<file path="src/rtl/coherence_bus_ctrl.sv">
// Two-core MSI coherence bus controller: arbitration, snoop, cache-to-cache or RAM completion.
// Optional: define COHERENCE_ROUND_ROBIN_EN for round-robin arbitration (default is fixed priority to core 0).

package msi_pkg;
  typedef logic [31:0] word_t;

  typedef enum logic [2:0] {
    IDLE       = 3'd0,
    BUSRD      = 3'd1,
    BUSRDX     = 3'd2,
    INVALIDATE = 3'd3,
    WB         = 3'd4
  } bus_command;

  typedef enum logic [2:0] {
    ST_IDLE  = 3'd0,
    ST_SNOOP = 3'd1,
    ST_C2C   = 3'd2,
    ST_MEMRD = 3'd3,
    ST_MEMWB = 3'd4,
    ST_DONE  = 3'd5
  } ctrl_state_t;
endpackage

// Handshakes: req_cmd is held by the requester until its done pulse; snoop_valid
// stays high until snoop_ack from that core (same cycle allowed); ram_ren/ram_wen
// stay high until ram_ready, and the access completes in the ram_ready cycle.
module coherence_bus_ctrl
  import msi_pkg::*;
(
  input  logic        CLK,
  input  logic        RST,
  input  bus_command  req_cmd [2],
  input  word_t       req_addr [2],
  input  word_t       req_wdata [2],
  output logic [1:0]  grant,
  output logic [1:0]  done,
  output word_t       rdata,
  output logic [1:0]  snoop_valid,
  output bus_command  snoop_cmd,
  output word_t       snoop_addr,
  input  logic [1:0]  snoop_ack,
  input  logic [1:0]  snoop_dirty,
  input  word_t       snoop_data [2],
  output logic        ram_ren,
  output logic        ram_wen,
  output word_t       ram_addr,
  output word_t       ram_wdata,
  input  word_t       ram_rdata,
  input  logic        ram_ready,
  output ctrl_state_t state_dbg
);

  ctrl_state_t state_q, state_d;
  logic        id_q;
  logic        other;
  logic        win;
  logic [1:0]  req_any;
  bus_command  cmd_q;
  word_t       addr_q;
  word_t       wdata_q;
  word_t       data_q;
  logic [1:0]  grant_q;

  assign other     = ~id_q;
  assign state_dbg = state_q;
  assign grant     = grant_q;

  always_comb begin
    req_any[0] = (req_cmd[0] != IDLE);
    req_any[1] = (req_cmd[1] != IDLE);
  end

`ifdef COHERENCE_ROUND_ROBIN_EN
  // prio_q names the core that wins a tie: the one not served last.
  logic prio_q;

  always_ff @(posedge CLK) begin
    if (RST) begin
      prio_q <= 1'b0;
    end else if (state_q == ST_DONE) begin
      prio_q <= ~id_q;
    end
  end

  assign win = (req_any == 2'b11) ? prio_q : ~req_any[0];
`else
  assign win = ~req_any[0];
`endif

  always_ff @(posedge CLK) begin
    if (RST) begin
      state_q <= ST_IDLE;
      grant_q <= 2'b00;
      id_q    <= 1'b0;
      cmd_q   <= IDLE;
      addr_q  <= '0;
      wdata_q <= '0;
      data_q  <= '0;
    end else begin
      state_q <= state_d;
      grant_q <= 2'b00;
      case (state_q)
        ST_IDLE: begin
          if (|req_any) begin
            id_q         <= win;
            cmd_q        <= req_cmd[win];
            addr_q       <= req_addr[win];
            wdata_q      <= req_wdata[win];
            data_q       <= '0;
            grant_q[win] <= 1'b1;
          end
        end
        ST_SNOOP: begin
          // An invalidate never returns data, even if the snooped line was dirty.
          if (snoop_ack[other] && snoop_dirty[other] && (cmd_q != INVALIDATE)) begin
            data_q <= snoop_data[other];
          end
        end
        ST_MEMRD: begin
          if (ram_ready) begin
            data_q <= ram_rdata;
          end
        end
        default: ;
      endcase
    end
  end

  always_comb begin
    state_d = state_q;
    case (state_q)
      ST_IDLE: begin
        if (|req_any) begin
          state_d = (req_cmd[win] == WB) ? ST_MEMWB : ST_SNOOP;
        end
      end
      ST_SNOOP: begin
        if (snoop_ack[other]) begin
          if (cmd_q == INVALIDATE) begin
            state_d = ST_DONE;
          end else if (snoop_dirty[other]) begin
            state_d = ST_C2C;
          end else begin
            state_d = ST_MEMRD;
          end
        end
      end
      ST_C2C, ST_MEMRD, ST_MEMWB: begin
        if (ram_ready) begin
          state_d = ST_DONE;
        end
      end
      ST_DONE: state_d = ST_IDLE;
      default: state_d = ST_IDLE;
    endcase
  end

  always_comb begin
    done        = 2'b00;
    rdata       = '0;
    snoop_valid = 2'b00;
    snoop_cmd   = IDLE;
    snoop_addr  = '0;
    ram_ren     = 1'b0;
    ram_wen     = 1'b0;
    ram_addr    = '0;
    ram_wdata   = '0;
    case (state_q)
      ST_SNOOP: begin
        snoop_valid[other] = 1'b1;
        snoop_cmd          = cmd_q;
        snoop_addr         = addr_q;
      end
      ST_C2C: begin
        // Dirty line is written back to RAM while it is forwarded to the requester.
        ram_wen   = 1'b1;
        ram_addr  = addr_q;
        ram_wdata = data_q;
      end
      ST_MEMRD: begin
        ram_ren  = 1'b1;
        ram_addr = addr_q;
      end
      ST_MEMWB: begin
        ram_wen   = 1'b1;
        ram_addr  = addr_q;
        ram_wdata = wdata_q;
      end
      ST_DONE: begin
        done[id_q] = 1'b1;
        rdata      = data_q;
      end
      default: ;
    endcase
  end

endmodule

</file>
<file path="config.mk">
export PLATFORM = asap7
export DESIGN_NAME = coherence_bus_ctrl
export DESIGN_NICKNAME = d
export VERILOG_FILES = /design/src/rtl/coherence_bus_ctrl.sv
export SDC_FILE = /design/constraint.sdc
export NUM_CORES = 1
export LEC_CHECK = 0
export BUFFER_PORTS_ARGS = -buffer_cell BUFx2_ASAP7_75t_R
export CORE_MARGIN = 1.2
export CORE_UTILIZATION = 47
export CORNER = TC
export DETAILED_ROUTE_END_ITERATION = 6
export GPL_TIMING_DRIVEN = 0
export HOLD_SLACK_MARGIN = 12.0
export PLACE_DENSITY = 0.93
export SLEW_MARGIN = 5
export SYNTH_ARGS = -nofsm -noshare
export SYNTH_HDL_FRONTEND = slang
export SYNTH_SLANG_ARGS = --single-unit
</file>
<file path="constraint.sdc">
# times in ps, capacitances in fF
create_clock -name CLK -period 320 [get_ports CLK]
set_clock_uncertainty 5 [all_clocks]
set_input_delay 16 -clock CLK [delete_from_list [all_inputs] [get_ports CLK]]
set_output_delay 16 -clock CLK [all_outputs]
set_load 0.5 [all_outputs]
</file>
==> results of run 1 <==
==> sequential cells by signal, summed over array words and instances (netlist names) <==
signal	count
id_q	1
data_q	32
state_dbg	3
cmd_q	3
addr_q	32
grant	2
wdata_q	32
==> area by class of cell <==
type                    instances  area [µm²]
flip-flops and latches        105        30.6
multi-input cells             412        48.6
well taps                     100        2.92
repair buffers                912        68.3
clock buffers                  14        2.87
inverters                     107        4.81
plain buffers                  68        7.60
fillers                       521        17.7
clock inverters                 1       0.321
==> power groups by stage <==
stage          Clock [W]  Sequential, W  Combinational [W]
6_report        0.000346       0.000794            0.00164
5_1_grt         0.000348       0.000796            0.00165
4_1_cts         0.000330       0.000757            0.00138
3_5_place_dp           0       0.000774            0.00110
3_3_place_gp           0       0.000772            0.00109
2_1_floorplan          0       0.000755           0.000842
==> worst register-to-register path, delay by kind of cell (launching register included) <==
kind	cells	stage delay, ps
compound gates	2	89
buf+inv	4	89
simple gates	3	96
flops	1	61
==> cell families after synthesis <==
group           synth area share [%]
compound gates                  36.2
buf+inv                         11.9
simple gates                    17.0
flops                           34.9
==> metal layers <==
metal	wire, µm	part of all wire [%]	track usage [%]	vias to the layer above
M7	24	0.44	0	-
M6	5	0.091	0	8
M5	685	13	9.24	16
M4	788	14	5.18	645
M3	2720	50	36.1	2000
M2	1250	23	34.7	6540
M1	-	-	-	4313
==> worst max path at each step <==
| stage | end | start | slack (ps) | depth (start not counted) |
|---|---|---|---|---|
| floorplan | data_q[30]$_SDFFE_PP0P_ | state_dbg[2]$_SDFFE_PP0P_ | 27 | 8 |
| global placement | data_q[27]$_SDFFE_PP0P_ | state_dbg[2]$_SDFFE_PP0P_ | 3 | 7 |
| detailed placement | data_q[23]$_SDFFE_PP0P_ | state_dbg[2]$_SDFFE_PP0P_ | 1 | 7 |
| CTS | ram_addr[12] | state_dbg[1]$_SDFFE_PP0P_ | -3 | 8 |
| global route | data_q[22]$_SDFFE_PP0P_ | state_dbg[0]$_SDFFE_PP0P_ | -36 | 9 |
| finish | data_q[22]$_SDFFE_PP0P_ | state_dbg[0]$_SDFFE_PP0P_ | -31 | 9 |
==> cells in the mapped netlist (3+ instances only) <==
cell type / number
AO222x2: 64
INVx1: 106
NAND2x1: 5
AND3x1: 5
AO22x1: 35
DFFHQNx1: 105
AO21x1: 71
BUFx3: 8
OA21x2: 3
BUFx6f: 7
OAI22x1: 32
BUFx2: 52
AND2x2: 73
OR3x1: 5
NOR2x1: 70
OA211x2: 34
==> per-stage QoR <==
step	setup TNS [ps]	power [W]	area, µm²
2_1_floorplan	0	0.00160	87.7
3_3_place_gp	0	0.00186	118
3_5_place_dp	0	0.00187	118
4_1_cts	-17.3	0.00246	143
5_1_grt	-2248	0.00280	166
6_report	-1543	0.00278	166
==> cell usage in the layout (no fill, tap or decap), drive strengths merged, types with 5 or more instances in the layout <==
| cell type | netlist | final |
|---|---|---|
| BUF | 69 | 994 |
| INV | 107 | 107 |
| DFFHQN | 105 | 105 |
| AND2 | 73 | 73 |
| AO21 | 71 | 71 |
| NOR2 | 70 | 70 |
| AO222 | 64 | 64 |
| AO22 | 35 | 35 |
| OA211 | 34 | 34 |
| OAI22 | 32 | 32 |
| NAND2 | 6 | 6 |
| OR3 | 5 | 5 |
| AND3 | 5 | 5 |
==> timing repair <==
action | 4_1_cts | 5_1_grt
setup buffers | 13 | 4
endpoints found under the setup margin | 146 | 165
hold buffers | 242 | 269
resized for setup | 73 | 77
endpoints found under the hold margin | 102 | 68
pin swaps | 5 | 12
gates cloned | 6 | 0
==> flow_summary.json, run 1 <==
{
  "die_h_um": 16.1,
  "r2r_start": "state_dbg[0]$_SDFFE_PP0P_",
  "core-area_um2": 184,
  "area_growth_pct": 89.3,
  "slew_viol_final": 0,
  "post-route-worst-setup-slack_ps": -31.2,
  "rrSetupSlack_ps": -31,
  "violations": "negative setup slack",
  "synthFlopType": "DFFHQNx1",
  "rows": 50,
  "globalplace.congestion": 0.634,
  "holdPathEnd": "addr_q[12]$_SDFFE_PP0P_",
  "grt_pass1_vias": 10100,
  "period_minus_slack_ps": 351,
  "vdd_drop_max_v": 0.00637,
  "path_clk_slew_ps": 44,
  "syn-num-nets": 930,
  "first_pass_iters": 4,
  "dieWidth_um": 16.1,
  "totalWireLength_um": 5470,
  "finish.utilization_pct": 90.4,
  "die-area_um2": 258,
  "drt-initial-drc-count": 303,
  "cp-start-kind": "flip-flop",
  "start_util_pct": 47.7,
  "avgSynthCellArea_um2": 0.127,
  "hpwl_um": 2600,
  "pwr-share-clk_pct": 12.4,
  "vias_per_cell": 7.87,
  "power_density_nw_per_um2": 16800,
  "hold_viol_final": 0,
  "numPortBuffers": 378,
  "ios": 379,
  "critPathMostFrequentCell": "BUFx6f",
  "fin_hold_ws_ps": 8.54,
  "cts_tree": "done",
  "ys_types": 28,
  "ys_seq_area_share_pct": 34.9,
  "syn_inst": 693,
  "power_switching_w": 0.00111,
  "grt_max_degree": 18,
  "fmax_ghz": 2.85,
  "cpPeakStageDelay_ps": 61,
  "max_slew_margin_pct": 79.6,
  "yosysTopAreaCellShare_pct": 34.9,
  "cts_made_buffers": 9,
  "worst_pin_slew_ps": 65.1,
  "reg2reg_to": "data_q[22]$_SDFFE_PP0P_",
  "grt.overflow.total": 0,
  "max_cap_violations": 0,
  "combPwrFrac_pct": 59.0,
  "async_flop_share_pct": 0,
  "drc": 0,
  "hold_depth": 5,
  "ant_nets": 0,
  "cp_num_buf_inv": 4,
  "grt_pass1_wl_um": 5630,
  "synthTopCellsByArea": "DFFHQNx1 (35%), AO222x2 (13%), AND2x2 (7.3%)",
  "internal_power_w": 0.00168,
  "synth_top_area_cell": "DFFHQNx1",
  "final_cells": 1719,
  "path_cells": "BUFx6f -> BUFx6f -> NAND3x1 -> OR5x1 -> OA211x2 -> NAND2x2 -> BUFx6f -> BUFx6f -> OA211x2",
  "power_frac_seq_pct": 28.5,
  "cp.required_ps": 373,
  "hold_class": "in2reg",
  "cp_data_arrival_time_ps": 404,
  "dp_cells": 1171,
  "end_kind": "flip-flop",
  "dp_slack_ps": 1.37,
  "status": "finished, violations left",
  "rsz0062_at_grt": "true",
  "p_sw_share_pct": 39.8,
  "htreeDepth": 3,
  "fin_nets": 1852,
  "antenna_cells": 0,
  "clockBufferDepth": 2,
  "grt.total_usage_pct": 17.5,
  "clock_sink_count": 105,
  "synth-seq-cells": 105,
  "insertion_delay_ps": 71,
  "post-route-period-util_pct": 110,
  "crit_family": "simple AND/OR/NAND/NOR gates",
  "avgRoutedWirePerCell_um": 3.18,
  "critical_path.max_fanout": 7,
  "worstSetupPathType": "reg2reg",
  "ys_warn_count": 1,
  "hp-start": "req_addr[12]",
  "syn_area_um2": 87.7,
  "drive_gt1_share_pct": 74.7,
  "cts_root_buf": "BUFx4",
  "p_leak_nw": 165,
  "r2r_cells": 9,
  "setup_violations": 146,
  "vias": 13500,
  "cp_slowest_cell": "DFFHQNx1"
}
Note: power is estimated with default switching activity, not from simulation.
==> run 2, diff against run 1 <==
--- a/config.mk
+++ b/config.mk
@@ -7,12 +7,12 @@
 export LEC_CHECK = 0
 export BUFFER_PORTS_ARGS = -buffer_cell BUFx2_ASAP7_75t_R
 export CORE_MARGIN = 1.2
-export CORE_UTILIZATION = 47
+export CORE_UTILIZATION = 42
 export CORNER = TC
 export DETAILED_ROUTE_END_ITERATION = 6
 export GPL_TIMING_DRIVEN = 0
 export HOLD_SLACK_MARGIN = 12.0
-export PLACE_DENSITY = 0.93
+export PLACE_DENSITY = 0.88
 export SLEW_MARGIN = 5
 export SYNTH_ARGS = -nofsm -noshare
 export SYNTH_HDL_FRONTEND = slang
==> constraint.sdc (replaced) <==
# times in ps, capacitances in fF
create_clock -name CLK -period 305 [get_ports CLK]
set_clock_uncertainty 5 [all_clocks]
set_input_delay 15.25 -clock CLK [delete_from_list [all_inputs] [get_ports CLK]]
set_output_delay 15.25 -clock CLK [all_outputs]
set_load 0.5 [all_outputs]
==> run 2 against run 1 <==
Net effect: the flow still finishes with violations (negative setup slack); sequential power rose by 5.8%; design area is 8.6% higher; final cell count is 3.0% higher; register-to-register slack lost 5 ps; combinational power up 20%; flip-flop and latch count unchanged; fmax rose by 3.0%; critical path type unchanged.
==> flow_summary.json, run 2 (synthesized netlist as in run 1, its figures left out) <==
{
  "fin_nets": 1899,
  "post-route-worst-setup-slack_ps": -36.1,
  "cp-start-kind": "flip-flop",
  "vdd_drop_max_v": 0.00758,
  "rows": 52,
  "grt_pass1_vias": 10300,
  "max_slew_margin_pct": 77.6,
  "vias_per_cell": 7.79,
  "fmax_ghz": 2.93,
  "grt.total_usage_pct": 16.4,
  "area_growth_pct": 106,
  "r2r_cells": 8,
  "max_cap_violations": 0,
  "dr_wl_m4_um": 821,
  "grt_pass1_wl_um": 5740,
  "p_leak_nw": 198,
  "final_cells": 1771,
  "core-area_um2": 202,
  "first_pass_iters": 6,
  "totalWireLength_um": 5850,
  "holdPathEnd": "cmd_q[1]$_SDFFE_PP0P_",
  "grt_max_degree": 19,
  "total_power_w": 0.00314,
  "globalplace.congestion": 0.625,
  "insertion_delay_ps": 74,
  "die_h_um": 16.8,
  "drive_gt1_share_pct": 76.8,
  "worstSetupPathType": "reg2reg",
  "path_clk_slew_ps": 40,
  "reg2reg_to": "data_q[25]$_SDFFE_PP0P_",
  "cp_data_arrival_time_ps": 393,
  "hp-start": "req_cmd[1]",
  "violations": "negative setup slack",
  "wl_m2_um": 1360,
  "cts_root_buf": "BUFx4",
  "rsz0062_at_grt": "true",
  "hold_class": "in2reg",
  "reg_top3": "addr_q x32, data_q x32, wdata_q x32",
  "vias": 13800,
  "cp.required_ps": 357,
  "cts_made_buffers": 9,
  "rrSetupSlack_ps": -36,
  "power_density_nw_per_um2": 17400,
  "antenna_cells": 0,
  "highest_layer": "M7",
  "critical_path.max_fanout": 7,
  "r2r_start": "state_dbg[1]$_SDFFE_PP0P_",
  "drc": 0,
  "die-area_um2": 284,
  "grt.overflow.total": 0,
  "end_kind": "flip-flop",
  "hpwl_um": 2670,
  "drt-initial-drc-count": 388,
  "setup_violations": 225,
  "cts_tree": "done",
  "slew_viol_final": 0,
  "htreeDepth": 3,
  "hold_viol_final": 0,
  "post-route-period-util_pct": 112,
  "route.m3.wl_um": 2800,
  "dieWidth_um": 16.8,
  "period_minus_slack_ps": 341,
  "status": "finished, violations left",
  "clock_sink_count": 105,
  "worst_pin_slew_ps": 71.7,
  "mostFrequentLayoutCells": "BUFx2 (813), BUFx3 (122), DFFHQNx1 (105), INVx1 (103), AO21x1 (71)",
  "clockBufferDepth": 2,
  "mostFrequentLayoutCell": "BUFx2",
  "hold_depth": 5,
  "avgRoutedWirePerCell_um": 3.30,
  "ant_nets": 0,
  "ios": 379,
  "numPortBuffers": 378,
  "dp_cells": 1175,
  "start_util_pct": 43.5
}
[run 2: layout make-up]
type                    count  area [µm²]
repair buffers            960        77.7
multi-input cells         412        52.1
flip-flops and latches    105        30.6
fillers                   597        21.4
plain buffers              67        8.95
inverters                 107        4.83
well taps                 104        3.03
clock buffers              13        2.30
clock inverters             3       0.773
[run 2: layer usage]
layer / track usage, % / vias up
M7: 0 / -
M6: 0 / 4
M5: 9.83 / 10
M4: 5.19 / 687
M3: 32.7 / 1958
M2: 32.7 / 6737
M1: - / 4407
[run 2: timing repair]
item | in CTS | in global routing
endpoints found under the setup margin | 180 | 222
resized for setup | 237 | 177
hold buffers | 246 | 291
setup buffers | 19 | 7
cloned | 12 | 7
pin swaps | 32 | 8
endpoints found under the hold margin | 103 | 65
[run 2: power by group]
part | total (W) | internal, W | switching [W] | leakage, nW
Combinational | 0.00197 | 0.00106 | 0.000909 | 171
Clock | 0.000328 | 0.000162 | 0.000166 | 3.74
Sequential | 0.000840 | 0.000672 | 0.000168 | 23.7
[run 2: how the worst max path moves through the flow]
| stage | from | endpoint | slack [ps] | cells after the start |
|---|---|---|---|---|
| 2_1_floorplan | state_dbg[2]$_SDFFE_PP0P_ | data_q[30]$_SDFFE_PP0P_ | 12 | 8 |
| 4_1_cts | state_dbg[0]$_SDFFE_PP0P_ | ram_addr[29] | -20 | 8 |
| 5_1_grt | state_dbg[1]$_SDFFE_PP0P_ | data_q[18]$_SDFFE_PP0P_ | -37 | 9 |
| 3_3_place_gp | state_dbg[0]$_SDFFE_PP0P_ | ram_addr[19] | -14 | 8 |
| 6_report | state_dbg[1]$_SDFFE_PP0P_ | data_q[25]$_SDFFE_PP0P_ | -36 | 8 |
| 3_5_place_dp | state_dbg[2]$_SDFFE_PP0P_ | data_q[26]$_SDFFE_PP0P_ | -17 | 7 |
[run 2: worst max-delay path, cell delays in order (launching register included)]
cell	delay, ps
DFFHQNx1	59
BUFx6f	24
BUFx6f	20
NAND2x2	13
OR5x1	52
OA211x2	54
NAND2x2	37
BUFx6f	29
OA211x2	29
[run 2: through the flow]
stage | util (%) | setup slack, ps | TNS [ps] | cell area [µm²] | hold WS [ps]
after CTS | 74.7 | -20.2 | -1598 | 151 | -38.1
after floorplan | - | 11.9 | 0 | 87.7 | 5.94
final | 89.4 | -36.1 | -4369 | 180 | 11.5
after global routing | 89.4 | -37.1 | -4957 | 180 | 12.4
after detailed placement | 58.6 | -16.9 | -692 | 118 | 28.6
after global placement | 58.6 | -14.2 | -611 | 118 | 28.1
